**config.mk**
```make
export PLATFORM = ihp-sg13g2
export DESIGN_NAME = uart_core_flat
export DESIGN_NICKNAME = d
export VERILOG_FILES = /design/src/rtl/uart_pkg.sv /design/src/rtl/uart_core_if.sv /design/src/rtl/uart_sync_fifo.sv /design/src/rtl/uart_core.sv /design/src/flat_wrapper.sv
export SDC_FILE = /design/constraint.sdc
export NUM_CORES = 1
export LEC_CHECK = 0
export BUFFER_PORTS_ARGS = -buffer_cell sg13g2_buf_4
export CORE_MARGIN = 25
export CORE_UTILIZATION = 45
export CTS_CLUSTER_DIAMETER = 50
export DETAILED_ROUTE_END_ITERATION = 8
export GPL_TIMING_DRIVEN = 0
export PLACE_DENSITY = 0.67
export SLEW_MARGIN = 15
export SYNTH_ARGS = -nofsm -noshare
export SYNTH_HDL_FRONTEND = slang
export SYNTH_SLANG_ARGS = --single-unit
```
**constraint.sdc**
```tcl
create_clock -name i_clk -period 3.72 [get_ports i_clk]
set_clock_uncertainty 0.05 [all_clocks]
set_input_delay 0.744 -clock i_clk [delete_from_list [all_inputs] [get_ports i_clk]]
set_output_delay 0.744 -clock i_clk [all_outputs]
set_load 0.01 [all_outputs]
```
**src/rtl/uart_pkg.sv**
```systemverilog
// uart_pkg: shared types and helpers for the uart_core slice.
// TX/RX state encodings and the bit-period calculation used to size the
// baud counters.
package uart_pkg;

  typedef enum logic [1:0] {
    TX_IDLE,
    TX_START,
    TX_DATA,
    TX_STOP
  } tx_state_t;

  typedef enum logic [1:0] {
    RX_IDLE,
    RX_START,
    RX_DATA,
    RX_STOP
  } rx_state_t;

  // Clock cycles per serial bit; integer division, remainder discarded.
  function automatic int clks_per_bit(input int sys_clk_hz, input int baud);
    return sys_clk_hz / baud;
  endfunction

endpackage

```
**src/rtl/uart_core_if.sv**
```systemverilog
// uart_core_if: parallel byte-stream client handshake for uart_core.
// master = client side, slave = the UART core.
interface uart_core_if #(
  parameter int DataLength = 8
);

  logic [DataLength-1:0] i_tx_data;
  logic                  i_tx_req;
  logic                  o_tx_rdy;
  logic [DataLength-1:0] o_rx_data;
  logic                  i_rx_req;
  logic                  o_rx_rdy;
  logic                  o_rx_error;

  modport master (
    output i_tx_data, i_tx_req, i_rx_req,
    input  o_tx_rdy, o_rx_data, o_rx_rdy, o_rx_error
  );

  modport slave (
    input  i_tx_data, i_tx_req, i_rx_req,
    output o_tx_rdy, o_rx_data, o_rx_rdy, o_rx_error
  );

endinterface

```
**src/rtl/uart_sync_fifo.sv**
```systemverilog
// uart_sync_fifo: single-clock FIFO with first-word fall-through read.
// o_rd_data shows the head entry while not empty; once drained it keeps
// showing the last entry that was popped (zero after reset).
// Writes while full and reads while empty are ignored.
module uart_sync_fifo #(
  parameter int DataLength = 8,
  parameter int FifoDepth  = 8
) (
  input  logic                  i_clk,
  input  logic                  i_rst,
  input  logic                  i_wr_en,
  input  logic [DataLength-1:0] i_wr_data,
  input  logic                  i_rd_en,
  output logic [DataLength-1:0] o_rd_data,
  output logic                  o_full,
  output logic                  o_empty
);

  localparam int AW = $clog2(FifoDepth);
  localparam logic [AW:0] PTR_ONE = (AW+1)'(1);

  logic [DataLength-1:0] mem [FifoDepth];
  logic [AW:0]           wr_ptr;
  logic [AW:0]           rd_ptr;
  logic [DataLength-1:0] last_q;
  logic                  wr_fire;
  logic                  rd_fire;

  // Extra pointer MSB distinguishes full from empty when indices match.
  assign o_empty = (wr_ptr == rd_ptr);
  assign o_full  = (wr_ptr[AW] != rd_ptr[AW]) &&
                   (wr_ptr[AW-1:0] == rd_ptr[AW-1:0]);
  assign wr_fire = i_wr_en & ~o_full;
  assign rd_fire = i_rd_en & ~o_empty;

  // Read/write pointers.
  always_ff @(posedge i_clk or posedge i_rst) begin
    if (i_rst) begin
      wr_ptr <= '0;
      rd_ptr <= '0;
    end else begin
      if (wr_fire) wr_ptr <= wr_ptr + PTR_ONE;
      if (rd_fire) rd_ptr <= rd_ptr + PTR_ONE;
    end
  end

  // Storage array; contents are only meaningful behind valid pointers.
  always_ff @(posedge i_clk) begin
    if (wr_fire) mem[wr_ptr[AW-1:0]] <= i_wr_data;
  end

  // Last popped entry, shown on the read port while the FIFO is empty.
  always_ff @(posedge i_clk or posedge i_rst) begin
    if (i_rst) begin
      last_q <= '0;
    end else if (rd_fire) begin
      last_q <= mem[rd_ptr[AW-1:0]];
    end
  end

  assign o_rd_data = o_empty ? last_q : mem[rd_ptr[AW-1:0]];

endmodule

```
**src/rtl/uart_core.sv**
```systemverilog
// uart_core: full-duplex 8N1 UART with TX/RX FIFOs and optional RTS/CTS.
// Optional build macro UART_LOOPBACK_EN adds i_loopback, which routes o_tx
// into the RX synchronizer in place of i_rx.
module uart_core
  import uart_pkg::*;
#(
  parameter int DataLength      = 8,
  parameter int FifoDepth       = 8,
  parameter int BaudRate        = 115200,
  parameter int SystemClockFreq = 133_000_000,
  parameter int FlowControl     = 1
) (
  input  logic        i_clk,
  input  logic        i_rst,
  uart_core_if.slave  bus,
  input  logic        i_rx,
  output logic        o_tx,
  input  logic        i_cts,
  output logic        o_rts
`ifdef UART_LOOPBACK_EN
  ,
  input  logic        i_loopback
`endif
);

  localparam int CPB  = clks_per_bit(SystemClockFreq, BaudRate);
  localparam int HALF = CPB / 2;
  localparam int CW   = $clog2(CPB);
  localparam int BW   = (DataLength > 1) ? $clog2(DataLength) : 1;

  localparam logic [CW-1:0] CNT_ONE  = CW'(1);
  localparam logic [CW-1:0] CNT_LAST = CW'(CPB - 1);
  localparam logic [CW-1:0] CNT_HALF = CW'(HALF - 1);
  localparam logic [BW-1:0] BIT_ONE  = BW'(1);
  localparam logic [BW-1:0] BIT_LAST = BW'(DataLength - 1);

  // ---------------- input synchronizers ----------------
  logic       rx_src;
  logic [1:0] rx_sync;
  logic [1:0] cts_sync;
  logic       rx_s;
  logic       cts_s;
  logic       tx_q;

`ifdef UART_LOOPBACK_EN
  assign rx_src = i_loopback ? tx_q : i_rx;
`else
  assign rx_src = i_rx;
`endif

  // Two-flop synchronizers; RX resets to idle-high, CTS to "not permitted".
  always_ff @(posedge i_clk or posedge i_rst) begin
    if (i_rst) begin
      rx_sync  <= 2'b11;
      cts_sync <= 2'b00;
    end else begin
      rx_sync  <= {rx_sync[0], rx_src};
      cts_sync <= {cts_sync[0], i_cts};
    end
  end

  assign rx_s  = rx_sync[1];
  assign cts_s = cts_sync[1];

  // ---------------- FIFOs ----------------
  logic [DataLength-1:0] tx_head;
  logic                  tx_full;
  logic                  tx_empty;
  logic                  tx_pop;
  logic [DataLength-1:0] rx_shift;
  logic                  rx_full;
  logic                  rx_empty;
  logic                  rx_push;

  uart_sync_fifo #(
    .DataLength (DataLength),
    .FifoDepth  (FifoDepth)
  ) u_tx_fifo (
    .i_clk     (i_clk),
    .i_rst     (i_rst),
    .i_wr_en   (bus.i_tx_req),
    .i_wr_data (bus.i_tx_data),
    .i_rd_en   (tx_pop),
    .o_rd_data (tx_head),
    .o_full    (tx_full),
    .o_empty   (tx_empty)
  );

  uart_sync_fifo #(
    .DataLength (DataLength),
    .FifoDepth  (FifoDepth)
  ) u_rx_fifo (
    .i_clk     (i_clk),
    .i_rst     (i_rst),
    .i_wr_en   (rx_push),
    .i_wr_data (rx_shift),
    .i_rd_en   (bus.i_rx_req),
    .o_rd_data (bus.o_rx_data),
    .o_full    (rx_full),
    .o_empty   (rx_empty)
  );

  assign bus.o_tx_rdy = ~tx_full;
  assign bus.o_rx_rdy = ~rx_empty;
  assign o_rts        = (FlowControl != 0) ? ~rx_full : 1'b1;

  // ---------------- transmitter ----------------
  tx_state_t             tx_state;
  tx_state_t             tx_state_nx;
  logic [CW-1:0]         tx_cnt;
  logic [CW-1:0]         tx_cnt_nx;
  logic [BW-1:0]         tx_bit;
  logic [BW-1:0]         tx_bit_nx;
  logic [DataLength-1:0] tx_shift;
  logic [DataLength-1:0] tx_shift_nx;
  logic                  tx_nx;
  logic                  tx_go;

  // Flow control is sampled only here, so a CTS drop mid-frame lets it finish.
  assign tx_go = ~tx_empty & ((FlowControl == 0) | cts_s);

  // TX next-state: pop into the shift register, then start/data/stop bits.
  always_comb begin
    tx_state_nx = tx_state;
    tx_cnt_nx   = tx_cnt + CNT_ONE;
    tx_bit_nx   = tx_bit;
    tx_shift_nx = tx_shift;
    tx_pop      = 1'b0;
    tx_nx       = 1'b1;
    unique case (tx_state)
      TX_IDLE: begin
        tx_cnt_nx = '0;
        if (tx_go) begin
          tx_pop      = 1'b1;
          tx_shift_nx = tx_head;
          tx_state_nx = TX_START;
        end
      end
      TX_START: begin
        if (tx_cnt == CNT_LAST) begin
          tx_cnt_nx   = '0;
          tx_bit_nx   = '0;
          tx_state_nx = TX_DATA;
        end
      end
      TX_DATA: begin
        if (tx_cnt == CNT_LAST) begin
          tx_cnt_nx   = '0;
          tx_shift_nx = tx_shift >> 1;
          if (tx_bit == BIT_LAST) tx_state_nx = TX_STOP;
          else                    tx_bit_nx   = tx_bit + BIT_ONE;
        end
      end
      TX_STOP: begin
        if (tx_cnt == CNT_LAST) begin
          tx_cnt_nx   = '0;
          tx_state_nx = TX_IDLE;
        end
      end
      default: tx_state_nx = TX_IDLE;
    endcase
    // Line level is registered from the next state so o_tx is glitch-free.
    case (tx_state_nx)
      TX_START: tx_nx = 1'b0;
      TX_DATA:  tx_nx = tx_shift_nx[0];
      default:  tx_nx = 1'b1;
    endcase
  end

  // TX control registers; reset forces the line back to idle at once.
  always_ff @(posedge i_clk or posedge i_rst) begin
    if (i_rst) begin
      tx_state <= TX_IDLE;
      tx_cnt   <= '0;
      tx_bit   <= '0;
      tx_q     <= 1'b1;
    end else begin
      tx_state <= tx_state_nx;
      tx_cnt   <= tx_cnt_nx;
      tx_bit   <= tx_bit_nx;
      tx_q     <= tx_nx;
    end
  end

  // TX shift register (data path, no reset).
  always_ff @(posedge i_clk) begin
    tx_shift <= tx_shift_nx;
  end

  assign o_tx = tx_q;

  // ---------------- receiver ----------------
  rx_state_t             rx_state;
  rx_state_t             rx_state_nx;
  logic [CW-1:0]         rx_cnt;
  logic [CW-1:0]         rx_cnt_nx;
  logic [BW-1:0]         rx_bit;
  logic [BW-1:0]         rx_bit_nx;
  logic [DataLength-1:0] rx_shift_nx;
  logic                  rx_err;
  logic                  rx_err_set;

  // RX next-state: qualify start at half bit, sample at bit centres.
  always_comb begin
    rx_state_nx = rx_state;
    rx_cnt_nx   = rx_cnt + CNT_ONE;
    rx_bit_nx   = rx_bit;
    rx_shift_nx = rx_shift;
    rx_push     = 1'b0;
    rx_err_set  = 1'b0;
    unique case (rx_state)
      RX_IDLE: begin
        rx_cnt_nx = '0;
        if (!rx_s) rx_state_nx = RX_START;
      end
      RX_START: begin
        if (rx_cnt == CNT_HALF) begin
          rx_cnt_nx = '0;
          if (!rx_s) begin
            rx_bit_nx   = '0;
            rx_state_nx = RX_DATA;
          end else begin
            rx_state_nx = RX_IDLE;
          end
        end
      end
      RX_DATA: begin
        if (rx_cnt == CNT_LAST) begin
          rx_cnt_nx   = '0;
          rx_shift_nx = {rx_s, rx_shift[DataLength-1:1]};
          if (rx_bit == BIT_LAST) rx_state_nx = RX_STOP;
          else                    rx_bit_nx   = rx_bit + BIT_ONE;
        end
      end
      RX_STOP: begin
        if (rx_cnt == CNT_LAST) begin
          rx_cnt_nx   = '0;
          rx_state_nx = RX_IDLE;
          // Bad stop bit (framing) or no room (overrun) both drop the byte.
          if (rx_s && !rx_full) rx_push    = 1'b1;
          else                  rx_err_set = 1'b1;
        end
      end
      default: rx_state_nx = RX_IDLE;
    endcase
  end

  // RX control registers and sticky error flag.
  always_ff @(posedge i_clk or posedge i_rst) begin
    if (i_rst) begin
      rx_state <= RX_IDLE;
      rx_cnt   <= '0;
      rx_bit   <= '0;
      rx_err   <= 1'b0;
    end else begin
      rx_state <= rx_state_nx;
      rx_cnt   <= rx_cnt_nx;
      rx_bit   <= rx_bit_nx;
      if (rx_err_set) rx_err <= 1'b1;
    end
  end

  // RX shift register (data path, no reset).
  always_ff @(posedge i_clk) begin
    rx_shift <= rx_shift_nx;
  end

  assign bus.o_rx_error = rx_err;

endmodule

```
**src/flat_wrapper.sv**
```systemverilog
// flat-port wrapper written by rule: the top's interface ports become plain ports
module uart_core_flat import uart_pkg::*;
#(
  parameter int DataLength      = 8,
  parameter int FifoDepth       = 8,
  parameter int BaudRate        = 115200,
  parameter int SystemClockFreq = 133_000_000,
  parameter int FlowControl     = 1
)
  (i_clk, i_rst, i_rx, o_tx, i_cts, o_rts, bus_i_tx_data, bus_i_tx_req, bus_i_rx_req, bus_o_tx_rdy, bus_o_rx_data, bus_o_rx_rdy, bus_o_rx_error);
  uart_core_if #(.DataLength(DataLength)) bus_i ();
  input  logic i_clk;
  input  logic i_rst;
  input  logic i_rx;
  output logic o_tx;
  input  logic i_cts;
  output logic o_rts;
  input wire logic [$bits(bus_i.i_tx_data)-1:0] bus_i_tx_data;
  input wire logic [$bits(bus_i.i_tx_req)-1:0] bus_i_tx_req;
  input wire logic [$bits(bus_i.i_rx_req)-1:0] bus_i_rx_req;
  output wire logic [$bits(bus_i.o_tx_rdy)-1:0] bus_o_tx_rdy;
  output wire logic [$bits(bus_i.o_rx_data)-1:0] bus_o_rx_data;
  output wire logic [$bits(bus_i.o_rx_rdy)-1:0] bus_o_rx_rdy;
  output wire logic [$bits(bus_i.o_rx_error)-1:0] bus_o_rx_error;
  assign bus_i.i_tx_data = bus_i_tx_data;
  assign bus_i.i_tx_req = bus_i_tx_req;
  assign bus_i.i_rx_req = bus_i_rx_req;
  assign bus_o_tx_rdy = bus_i.o_tx_rdy;
  assign bus_o_rx_data = bus_i.o_rx_data;
  assign bus_o_rx_rdy = bus_i.o_rx_rdy;
  assign bus_o_rx_error = bus_i.o_rx_error;
  uart_core #(.DataLength(DataLength), .FifoDepth(FifoDepth), .BaudRate(BaudRate), .SystemClockFreq(SystemClockFreq), .FlowControl(FlowControl)) u_core (.i_clk(i_clk), .i_rst(i_rst), .bus(bus_i), .i_rx(i_rx), .o_tx(o_tx), .i_cts(i_cts), .o_rts(o_rts));
endmodule
```
### Word level (Yosys, flattened, before mapping)

Memory sizes are Yosys's and may differ from the RTL's.
Cells that the tools add are included.

| storage, ports and cells | value |
|---|---|
| flip-flop bits (word level) | 86 |
| memory bits (writable) | 128 |
| bits of input ports | 14 |
| output and inout port bits | 13 |
| logic and storage cells | 129 |
| memories | 2 |

Memory list:

| name | words | bits a word | rd ports | clocked after Yosys merged registers in | write ports | RTL line | source |
|---|---|---|---|---|---|---|---|
| u_core.u_rx_fifo.mem | 8 | 8 | 1 | 0 | 1 | uart_sync_fifo.sv:22 | `logic [DataLength-1:0] mem [FifoDepth];` |
| u_core.u_tx_fifo.mem | 8 | 8 | 1 | 0 | 1 | uart_sync_fifo.sv:22 |  |

| operators by class | value |
|---|---|
| add/sub/neg operators | 8 |
| equality and inequality tests | 30 |
| mux-type cells | 45 |
| bitwise logic cells | 9 |
| reduce and logical (&&, ||, !) cells | 16 |

Operators by type and width:

| operator | count |
|---|---|
| 11-bit two-way mux | 3 |
| 11-bit case mux with 3 select lines | 1 |
| 8-bit two-way mux | 4 |
| 11-bit by 1-bit adder with 11-bit output, second input constant | 2 |
| 11-bit == test, second input constant | 2 |
| 2-bit two-way mux | 11 |
| 11-bit case mux with 2 select lines | 1 |
| 3-bit two-way mux | 7 |
| 4-bit by 1-bit adder with 4-bit output, second input constant | 4 |
| 2-bit case mux with 4 select lines | 2 |
| 8-bit case mux with 2 select lines | 1 |
| 2-bit by 1-bit inequality test with 1-bit output, second input constant | 7 |
| 1-bit two-way mux | 12 |
| 3-bit case mux with 2 select lines | 2 |
| 11-bit by 10-bit == test with 1-bit output, second input constant | 1 |
| 2-bit == test, second input constant | 5 |
| 5-bit AND reduction | 2 |
| 4-bit == test | 2 |
| 2-bit inequality test, second input constant | 4 |
| 3-bit by 1-bit adder with 3-bit output, second input constant | 2 |
| 2-bit by 1-bit == test with 1-bit output, second input constant | 3 |
| 3-bit == test | 2 |
| 3-bit == test, second input constant | 2 |
| 2-bit nonzero test | 3 |
| 12 further kinds | 23 |

### Logic depth before layout (Yosys ltp)

Gate-level depths: netlist (run 1).

| logic depth | value |
|---|---|
| depth after elaboration | 10 |
| gate-level depth with buffers | 8 |
| gate-level depth less buffers | 5 |

### By module

A second synthesis (run 1) with hierarchy kept.

| second synthesis, totals | value |
|---|---|
| cell total of the unflattened synthesis | 745 |
| area total of the unflattened synthesis | 18457.6 µm² |

Modules (own cells, without submodules):

| module | times used | cells an instance | area each (µm²) | sequential area each (µm²) |
|---|---|---|---|---|
| uart_sync_fifo (u_core.u_tx_fifo) | 1 | 242 | 6865.7 | 3919.1 |
| uart_sync_fifo (u_core.u_rx_fifo) | 1 | 242 | 6856.6 | 3919.1 |
| uart_core | 1 | 261 | 4735.3 | 2645.4 |

### Least setup slack after synthesis (run 1)

OpenSTA, ideal clock, no wires.

| path | value |
|---|---|
| kind | reg-to-output |
| start | register u_core.u_rx_fifo.rd_ptr[0] |
| end | output port bus_o_rx_data[6] |
| data arrival time | 1.146 ns |
| required time | 2.926 ns |
| path slack | 1.780 ns |
| cell stages (with the launch flop) | 6 |
| buffers on the path | 2 |
| cell sequence | dfrbpq_1 > buf_1 > buf_1 > mux4_1 > mux2_1 > mux2_1 |

| between the ends | value |
|---|---|
| longest elaborated chain between the ends | 2 |
| elaborated cells on any way between the ends | 3 |
| those cells by class | 1 x eq/ne; 1 x mux; 1 x memory |

RTL lines:

| element | RTL line | source |
|---|---|---|
| start, declared | uart_sync_fifo.sv:24 | `logic [AW:0] rd_ptr;` |
| start signal, assigned | uart_sync_fifo.sv:43 | `if (rd_fire) rd_ptr <= rd_ptr + PTR_ONE;` |
| memory read 8 x 8 bit or 4-bit == test (tied branches) | - |  |
| 8-bit two-way mux (*) | uart_sync_fifo.sv:61 | `assign o_rd_data = o_empty ? last_q : mem[rd_ptr[AW-1:0]];` |
| end, declared | flat_wrapper.sv:22 | `output wire logic [$bits(bus_i.o_rx_data)-1:0] bus_o_rx_data;` |

Every way passes the cells marked *; elsewhere a longest branch is shown, timed or not.

### Worst setup path in the final report (run 1)

| path | value |
|---|---|
| start | register u_core.u_rx_fifo.rd_ptr[1] |
| end | output port bus_o_rx_data[2] |

The elaborated chain is that of the path after synthesis.

==> results by group, run 1 <==
Run status
  – Status: completed

Clocking
  – Setup repair bufs after CTS: 0
  – Clk sinks: 206
  – CTS Buffer Depth: 3
  – Hold buffer count at cts: 0
  – # H-tree levels: 3
  – Clock slew at reported path FFs: 0.02 ns
  – CTS tree: built
  – Worst-Skew Late Latency: 0.30 ns
  – TritonCTS Buffers: 43
  – CTS resizes: 0
  – Clock Root Buffer: buf_8

Logic synthesis
  – YS warnings: 1
  – Syn Area/Cell: 24.5 µm²
  – Seq/Total Area, Yosys: 57.4%
  – Cell type with the largest total area after synthesis: dfrbpq_1
  – Yosys reg bits: 206
  – List of most frequent post-synthesis cells: 206 x dfrbpq_1, 169 x mux2_1, 40 x nor2_1, 39 x buf_1, 32 x mux4_1
  – Post-synth top flop: dfrbpq_1
  – Cells after Synth: 716
  – Synth area leaders: dfrbpq_1 57%, mux2_1 17%, mux4_1 6.9%
  – Synthesized area: 0.0176 mm²
  – Most frequent cell after synthesis: dfrbpq_1
  – Top cell type's share of synthesized area: 57.4%
  – Post-synthesis cell type count: 35

Critical path
  – Largest stage delay, worst path: 0.27 ns
  – CP max stage cell: buf_1
  – Cells along the critical path: buf_1 -> buf_1 -> buf_1 -> buf_1 -> mux4_1 -> mux2_1 -> mux2_1 -> buf_4
  – WP data arrival: 1.88 ns
  – Worst path required time: 2.93 ns
  – Max Fanout on Critical Path: 8
  – Setup crit end kind: output pin
  – CP dominant cell by count: buf_1
  – CP Launch Type: flop
  – CP Class: flop to output pin

Global route
  – GRT Metal3 Usage: 9.86%
  – Grt peak-use layer: Metal2
  – Gr usage total: 5.75%
  – First-pass GRT wire length: 41900 µm
  – Initial antenna violation count: 0
  – Metal2 Use GR: 13.5%
  – Vias in the first global route: 6318
  – Total gr overflow: 0
  – Metal4 usage: 0%
  – Largest net degree at the start of global routing: 9

Cells and area
  – Fillers: 1897
  – Share of cells above drive strength 1: 11.5%
  – Net count, final: 979
  – Util after Layout: 56.5%
  – Multi-input logic area: 0.00665 mm²
  – ANT cells: 0
  – Area growth, synth to finish: 21.9%
  – Flip-flop and latch area: 0.0101 mm²

Power and ir drop
  – PD cells: 357 mW/mm²
  – Pleak: 1190 nW
  – VDD IR max: 5.73 mV

Floorplan
  – Top-Level Pins: 27
  – Starting Density: 46.3%
  – Chip height: 248 µm
  – Tap Cells: 0
  – # rows: 51
  – Core area: 0.0379 mm²
  – Die Area: 0.0613 mm²
  – DIE WIDTH: 248 µm

Job
  – MaxCap Viol Count: 0

Route
  – Via count: 5642
  – Remaining DRCs: 0
  – Pre-Repair DR Iteration Count: 4
  – Antenna viol nets, final: 0
  – Initial DRC Count: 188
  – Total wire length: 26000 µm
  – Vias per std cell: 5.70
  – Routed len/inst: 26.3 µm

STA
  – Final period utilization: 72.0%
  – Final Max Slew Viols: 0
  – Slew margin rel.: 81.9%
  – Tmin final: 2.68 ns
  – Worst-Margin Slew: 0.453 ns
  – Total Negative Setup Slacks: 0 ns
  – Final hold violations: 0
  – Setup violations, final: 0
  – Fmax: 374 MHz
  – Max-fanout violation count: 0
  – RSZ-0062 raised after global routing: no

Placed design
  – Detailed Place HPWL: 18200 µm
  – PortBufs: 18
  – GP Congestion: 0.483

Min path
  – HP Class: flop to flop
-- critical path: cells and delay by family, from the launching register on --
family                 cells  cell delay, ns
muxes                      3            0.47
buffers and inverters      5            0.91
DFF                        1            0.19
-- sequential cells by signal (all words and copies together), names as in the netlist, 3 cells and up --
register	cells
u_core.rx_shift	8
u_core.rx_cnt	11
u_core.tx_bit	3
u_core.u_tx_fifo.mem	64
u_core.rx_bit	3
u_core.u_rx_fifo.wr_ptr	4
u_core.u_rx_fifo.rd_ptr	4
u_core.tx_cnt	11
u_core.u_tx_fifo.rd_ptr	4
u_core.tx_shift	8
u_core.u_rx_fifo.mem	64
u_core.u_rx_fifo.last_q	8
u_core.u_tx_fifo.wr_ptr	4
-- metrics by stage --
step           hold WS (ns)  power [mW]  std cells  area (µm²)  setup WS, ns
4_1_cts               0.143        7.69        989       21400         0.996
2_1_floorplan         0.134        4.78        859       18600          1.63
3_5_place_dp          0.136        5.06        920       19200          1.34
5_1_grt               0.144        7.91        989       21400         0.877
3_3_place_gp          0.136        5.01        877       18900          1.07
6_report              0.141        7.64        989       21400          1.04
-- final timing paths --
kind | startpoint | end | slack (ns) | cells after the start
min reg2reg | u_core.cts_sync[0] | u_core.cts_sync[1] | 0.14 | 0
max reg2reg | u_core.rx_cnt[1] | u_core.u_rx_fifo.mem[3][0] | 1.65 | 9
min | u_core.cts_sync[0] | u_core.cts_sync[1] | 0.14 | 0
max in group asynchronous | i_rst | u_core.tx_cnt[8] | 1.90 | 7
max | u_core.u_rx_fifo.rd_ptr[1] | bus_o_rx_data[2] | 1.04 | 8
min in group asynchronous | i_rst | u_core.u_tx_fifo.rd_ptr[2] | 0.81 | 3
-- cell type report --
cell class	instances	share of cell area [%]
inverter	19	0.483
sequential	206	47.1
buffer	66	3.38
timing repair buffer	61	2.68
clock inverter	16	0.525
tie	144	4.88
multi-input combinational	424	31.0
clock buffer	53	9.90
-- power breakdown --
group	switching [mW]	total (mW)	internal (mW)
Combinational	0.469	1.16	0.694
Sequential	0.173	3.87	3.69
Clock	0.783	2.61	1.83
Total	1.42	7.64	6.22
-- cells in the final DEF (no fill, tap or decap), types with 24 or more instances in the layout --
cell type  Yosys  layout
nand2_1       24      24
nor2_1        40      40
tiehi          1     144
mux4_1        32      32
buf_4         16      34
mux2_1       169     169
buf_16         1      41
xnor2_1       26      26
buf_1         39      82
inv_1         19      27
dfrbpq_1     206     206
-- metal layers --
layer	up-vias	wire (µm)
Metal3	25	12000
Metal2	2513	13800
Metal4	0	107
Metal1	3104	-
Metal5	-	0
-- cell families after synthesis --
kind of cell / count (synthesis) / synth area share [%]
xor gates and xnor gates: 45 / 3.72
muxes: 202 / 24.5
buffers and inverters: 85 / 4.71
DFF: 206 / 57.4
other: 1 / 0.0413
and+or+nand+nor: 143 / 7.61
AOI/OAI and AO/OA: 34 / 1.99
Note: power is estimated with default switching activity, not from simulation.
==> inputs of run 2 (changes only) <==
- PLACE_DENSITY: 0.67 -> 0.7
- clock period: 3.72 -> 2.4 ns (I/O delays scaled with it)
==> results by group, run 2 (synthesis results as in run 1) <==
Placed design
  – Placed cells: 921 (was 920)
  – Detailed Place HPWL: 19000 µm (was 18200 µm)
  – GP Congestion: 0.479 (was 0.483)
  – PortBufs: 18 (unchanged)
  – Post-place setup slack: 0.280 ns (was 1.34 ns)

Route
  – Pre-Repair DR Iteration Count: 6 (was 4)
  – Initial DRC Count: 196 (was 188)
  – WL Metal2: 14600 µm (was 13800 µm)
  – DR WL Metal3: 12000 µm (about the same)
  – Antenna viol nets, final: 0 (unchanged)
  – Vias per std cell: 5.76 (was 5.70)
  – Routed len/inst: 27.0 µm (was 26.3 µm)
  – Via count: 5709 (was 5642)
  – Metal4 WL: 121 µm (was 107 µm)
  – Total wire length: 26800 µm (was 26000 µm)
  – Remaining DRCs: 0 (unchanged)

Critical path
  – Setup crit end kind: output pin (unchanged)
  – Top delay family on crit path: buffers and inverters (unchanged)
  – Largest stage delay, worst path: 0.32 ns (was 0.27 ns)
  – Worst reg-to-reg setup slack: 0.29 ns (was 1.65 ns)
  – WP data arrival: 1.69 ns (was 1.88 ns)
  – CP max stage cell: mux4_1 (was buf_1)
  – Worst Reg2Reg Path Length in Cells: 9 (unchanged)
  – Cells along the critical path: buf_1 -> buf_1 -> buf_2 -> mux4_1 -> mux2_1 -> mux2_1 -> buf_4 (was buf_1 -> buf_1 -> buf_1 -> buf_1 -> mux4_1 -> mux2_1 -> mux2_1 -> buf_4)
  – Crit path depth: 7 (was 8)
  – Setup crit end: bus_o_rx_data[4] (was bus_o_rx_data[2])
  – Reg2reg end: u_core.u_rx_fifo.mem[3][7] (was u_core.u_rx_fifo.mem[3][0])
  – CP bufs+invs: 4 (was 5)
  – Max Fanout on Critical Path: 8 (unchanged)
  – Reg-to-reg startpoint: u_core.rx_cnt[1] (unchanged)
  – Worst path required time: 1.87 ns (was 2.93 ns)
  – CP Class: flop to output pin (unchanged)
  – CP Launch Type: flop (unchanged)
  – Crit path from: u_core.u_rx_fifo.rd_ptr[0] (was u_core.u_rx_fifo.rd_ptr[1])

Run status
  – Status: completed (unchanged)

Clocking
  – CTS tree: built (unchanged)
  – Clock Root Buffer: buf_8 (unchanged)
  – Hold buffer count at cts: 0 (unchanged)
  – Worst-Skew Late Latency: 0.30 ns (about the same)
  – CTS Buffer Depth: 3 (unchanged)
  – Clock slew at reported path FFs: 0.03 ns (was 0.02 ns)
  – TritonCTS Buffers: 42 (was 43)
  – Clk sinks: 206 (unchanged)
  – # H-tree levels: 3 (unchanged)

Floorplan
  – Chip height: 248 µm (unchanged)
  – Die Area: 0.0613 mm² (unchanged)
  – Tap Cells: 0 (unchanged)
  – Starting Density: 46.3% (unchanged)
  – Core area: 0.0379 mm² (unchanged)
  – Top-Level Pins: 27 (unchanged)
  – DIE WIDTH: 248 µm (unchanged)
  – # rows: 51 (unchanged)

STA
  – Final hold violations: 0 (unchanged)
  – Tmin final: 2.22 ns
  – Max-fanout violation count: 0 (unchanged)
  – Setup violations, final: 0 (unchanged)
  – RSZ-0062 raised after global routing: no (unchanged)
  – Final period utilization: 92.3%
  – Fmax: 451 MHz
  – Worst-Margin Slew: 0.488 ns (was 0.453 ns)
  – Worst setup margin: 0.184 ns (was 1.04 ns)
  – Total Negative Setup Slacks: 0 ns (unchanged)
  – Final Max Slew Viols: 0 (unchanged)
  – Slew margin rel.: 80.5% (was 81.9%)

Job
  – MaxCap Viol Count: 0 (unchanged)

Cells and area
  – Share of cells above drive strength 1: 12.2% (was 11.5%)
  – Net count, final: 979 (unchanged)
  – Commonest non-fill, non-tap cell in the layout: dfrbpq_1 (unchanged)
  – Non-Filler Instances: 992 (was 989)
  – Util after Layout: 56.7% (was 56.5%)
  – Most frequent cells in the layout: 206 x dfrbpq_1, 169 x mux2_1, 144 x tiehi (unchanged)
  – ANT cells: 0 (unchanged)
  – Area growth, synth to finish: 22.4% (was 21.9%)
  – Multi-input logic area: 0.00665 mm² (unchanged)
  – Flip-flop and latch area: 0.0101 mm² (unchanged)
  – Fillers: 1881 (was 1897)

Global route
  – First-pass GRT wire length: 42300 µm (was 41900 µm)
  – Initial antenna violation count: 0 (unchanged)
  – Vias in the first global route: 6274 (was 6318)
  – Gr usage total: 5.85% (was 5.75%)
  – Largest net degree at the start of global routing: 9 (unchanged)
  – Total gr overflow: 0 (unchanged)

Power and ir drop
  – PD cells: 556 mW/mm² (was 357 mW/mm²)
  – Pleak: 1190 nW (about the same)
  – VDD IR max: 5.47 mV (was 5.73 mV)

Min path
  – HP Class: flop to flop (unchanged)
run 2: cell count changes in the layout (fill, tap and decap cells not counted), sizes merged:
cell,delta
buf,+2
inv,+1
run 2: cell type report:
class / instances / share of cell area [%]
plain buffers: 66 / 3.36
clock buffers: 54 / 10.2
clock inverters: 17 / 0.607
inverters: 19 / 0.481
multi-input cells: 424 / 30.9
flip-flops and latches: 206 / 46.9
tie cells: 144 / 4.86
repair buffers: 62 / 2.72
run 2: worst min-delay path by stage:
stage | startpoint | endpoint | slack (ns) | cells after the start
2_1_floorplan | u_core.cts_sync[0] | u_core.cts_sync[1] | 0.13 | 0
3_3_place_gp | u_core.cts_sync[0] | u_core.cts_sync[1] | 0.13 | 0
3_5_place_dp | u_core.cts_sync[0] | u_core.cts_sync[1] | 0.13 | 0
4_1_cts | u_core.cts_sync[0] | u_core.cts_sync[1] | 0.14 | 0
5_1_grt | u_core.cts_sync[0] | u_core.cts_sync[1] | 0.15 | 0
6_report | u_core.cts_sync[0] | u_core.cts_sync[1] | 0.14 | 0
run 2: per-stage QoR:
step	hold slack [ns]	instance area [µm²]	total power, mW
floorplan	0.134	18600	7.41
global placement	0.135	18900	7.76
detailed placement	0.134	19200	7.85
CTS	0.140	21500	12.0
global route	0.147	21500	12.4
finish	0.140	21500	12.0
run 2: power by group:
group          internal, mW  switching [mW]
clock                  2.93            1.24
sequential             5.72           0.267
combinational          1.08           0.728
run 2: routing by layer:
metal	share of wire, %	global-route usage [%]	up-vias
Metal5	0	0	-
Metal4	0.45	0	0
Metal3	45	9.81	30
Metal2	55	14.0	2570
Metal1	-	-	3109
run 2: what timing repair did:
item	in CTS	in global routing
resized for setup	2	1
gates cloned	0	0
endpoints found under the setup margin	7	7
setup buffers	0	0
==> inputs of run 3 (changes only) <==
- CORE_UTILIZATION: 45 -> 55
- PLACE_DENSITY: 0.7 -> 0.82
==> results by group, run 3 (synthesis results as in run 1) <==
STA
  – RSZ-0062 raised after global routing: no (unchanged)
  – Worst setup margin: 0.188 ns (was 0.184 ns)
  – Total Negative Setup Slacks: 0 ns (unchanged)
  – Tmin final: 2.21 ns (was 2.22 ns)
  – Worst-Margin Slew: 0.486 ns (was 0.488 ns)
  – Final period utilization: 92.2% (was 92.3%)
  – Final Max Slew Viols: 0 (unchanged)
  – Max-fanout violation count: 0 (unchanged)
  – Setup violations, final: 0 (unchanged)
  – Final hold violations: 0 (unchanged)
  – Slew margin rel.: 80.6% (was 80.5%)
  – Fmax: 452 MHz (was 451 MHz)

Critical path
  – Worst path required time: 1.87 ns (about the same)
  – CP Launch Type: flop (unchanged)
  – Max Fanout on Critical Path: 8 (unchanged)
  – Reg-to-reg startpoint: u_core.rx_cnt[1] (unchanged)
  – Crit path from: u_core.u_rx_fifo.rd_ptr[0] (unchanged)
  – CP Class: flop to output pin (unchanged)
  – Setup crit end kind: output pin (unchanged)
  – Worst reg-to-reg setup slack: 0.41 ns (was 0.29 ns)
  – WP data arrival: 1.68 ns (was 1.69 ns)

Route
  – Initial DRC Count: 199 (was 196)
  – Total wire length: 26600 µm (was 26800 µm)
  – Metal4 WL: 254 µm (was 121 µm)
  – DR top layer: Metal4 (unchanged)
  – Remaining DRCs: 0 (unchanged)
  – Routed len/inst: 27.3 µm (was 27.0 µm)
  – DR WL Metal3: 11800 µm (was 12000 µm)
  – Pre-Repair DR Iteration Count: 5 (was 6)
  – Vias per std cell: 5.94 (was 5.76)
  – Via count: 5788 (was 5709)
  – Antenna viol nets, final: 0 (unchanged)
  – WL Metal2: 14600 µm (about the same)

Cells and area
  – Most frequent cells in the layout: 206 x dfrbpq_1, 169 x mux2_1, 144 x tiehi (unchanged)
  – Fin area: 0.0210 mm² (was 0.0215 mm²)
  – Commonest non-fill, non-tap cell in the layout: dfrbpq_1 (unchanged)
  – Fillers: 1304 (was 1881)
  – ANT cells: 0 (unchanged)
  – Area growth, synth to finish: 19.3% (was 22.4%)
  – Share of cells above drive strength 1: 10.7% (was 12.2%)
  – Net count, final: 974 (was 979)
  – Non-Filler Instances: 975 (was 992)

Clocking
  – Clock Root Buffer: buf_8 (unchanged)
  – CTS Buffer Depth: 3 (unchanged)
  – # H-tree levels: 3 (unchanged)
  – Worst-Skew Late Latency: 0.29 ns (was 0.30 ns)
  – Hold buffer count at cts: 0 (unchanged)
  – Clk sinks: 206 (unchanged)
  – Clock slew at reported path FFs: 0.02 ns (was 0.03 ns)
  – TritonCTS Buffers: 38 (was 42)
  – CTS tree: built (unchanged)

Power and ir drop
  – Pwr Total: 11.2 mW (was 12.0 mW)
  – Pleak: 790 nW (was 1190 nW)
  – PD cells: 532 mW/mm² (was 556 mW/mm²)
  – VDD IR max: 7.82 mV (was 5.47 mV)

Floorplan
  – Die Area: 0.0523 mm² (was 0.0613 mm²)
  – Top-Level Pins: 27 (unchanged)
  – Tap Cells: 0 (unchanged)
  – # rows: 46 (was 51)
  – DIE WIDTH: 229 µm (was 248 µm)
  – Starting Density: 56.8% (was 46.3%)
  – Chip height: 229 µm (was 248 µm)
  – Core area: 0.0310 mm² (was 0.0379 mm²)

Global route
  – Gr usage total: 6.90% (was 5.85%)
  – Largest net degree at the start of global routing: 9 (unchanged)
  – Total gr overflow: 0 (unchanged)
  – First-pass GRT wire length: 42100 µm (was 42300 µm)
  – Vias in the first global route: 6207 (was 6274)
  – Initial antenna violation count: 0 (unchanged)

Placed design
  – Placed cells: 920 (was 921)
  – GP Congestion: 0.473 (was 0.479)
  – Placement Cell Area: 0.0192 mm² (about the same)
  – PortBufs: 18 (unchanged)
  – Detailed Place HPWL: 18500 µm (was 19000 µm)
  – Post-place setup slack: 0.260 ns (was 0.280 ns)

Run status
  – Status: completed (unchanged)

Min path
  – HP Class: flop to flop (unchanged)
  – Hold Crit Start: u_core.cts_sync[0] (unchanged)

Job
  – MaxCap Viol Count: 0 (unchanged)
run 3: changes by cell type in the layout (fill, tap and decap cells not counted), sizes merged:
cell  previous run  this run
inv             36        32
buf            182       169
run 3: worst max-delay path, cell delays in order, from the launching register on:
cell and delay (ns):
dfrbpq_1 0.17, buf_1 0.09, buf_1 0.10, buf_1 0.36, mux4_1 0.33, mux2_1 0.14, mux2_1 0.12, buf_4 0.08
run 3: timing repair:
action                     4_1_cts  5_1_grt
hold endpoints to repair         0        0
setup endpoints to repair        7        7
resized for setup                1        2
setup buffers                    0        0
run 3: path summary, 6_finish.rpt:
kind	to	cells past startpoint
setup / recovery	bus_o_rx_data[1]	7
hold / removal	u_core.cts_sync[1]	0
setup reg to reg	u_core.u_rx_fifo.mem[7][5]	8
hold reg to reg	u_core.cts_sync[1]	0
max in group asynchronous	u_core.rx_cnt[5]	6
min in group asynchronous	u_core.tx_state[1]	3
run 3: area by class of cell:
cell class / count / area [µm²] / share of cell area, %
Sequential cell: 206 / 10100 / 48.1
Timing Repair Buffer: 61 / 579 / 2.76
Inverter: 19 / 103 / 0.493
Clock inverter: 13 / 88.9 / 0.424
Buffer: 66 / 724 / 3.45
Clock buffer: 42 / 1690 / 8.05
Tie cell: 144 / 1050 / 4.98
Multi-Input combinational cell: 424 / 6650 / 31.7
run 3: metal layers:
layer | global-route usage [%] | up-vias
Metal1 | - | 3088
Metal4 | 0 | 0
Metal3 | 11.1 | 48
Metal2 | 17.0 | 2652
Metal5 | 0 | -
run 3: where the power goes:
group / total [mW] / switching (mW) / internal [mW]
clock network: 3.34 / 1.07 / 2.26
logic: 1.82 / 0.748 / 1.08
registers: 6.00 / 0.275 / 5.72
total: 11.2 / 2.10 / 9.06
run 3: per-stage QoR:
step           hold slack (ns)  util (%)
6_report                 0.144      67.7
5_1_grt                  0.148      67.7
4_1_cts                  0.147      67.7
3_5_place_dp             0.138      62.0
3_3_place_gp             0.135      60.9
2_1_floorplan            0.134         -
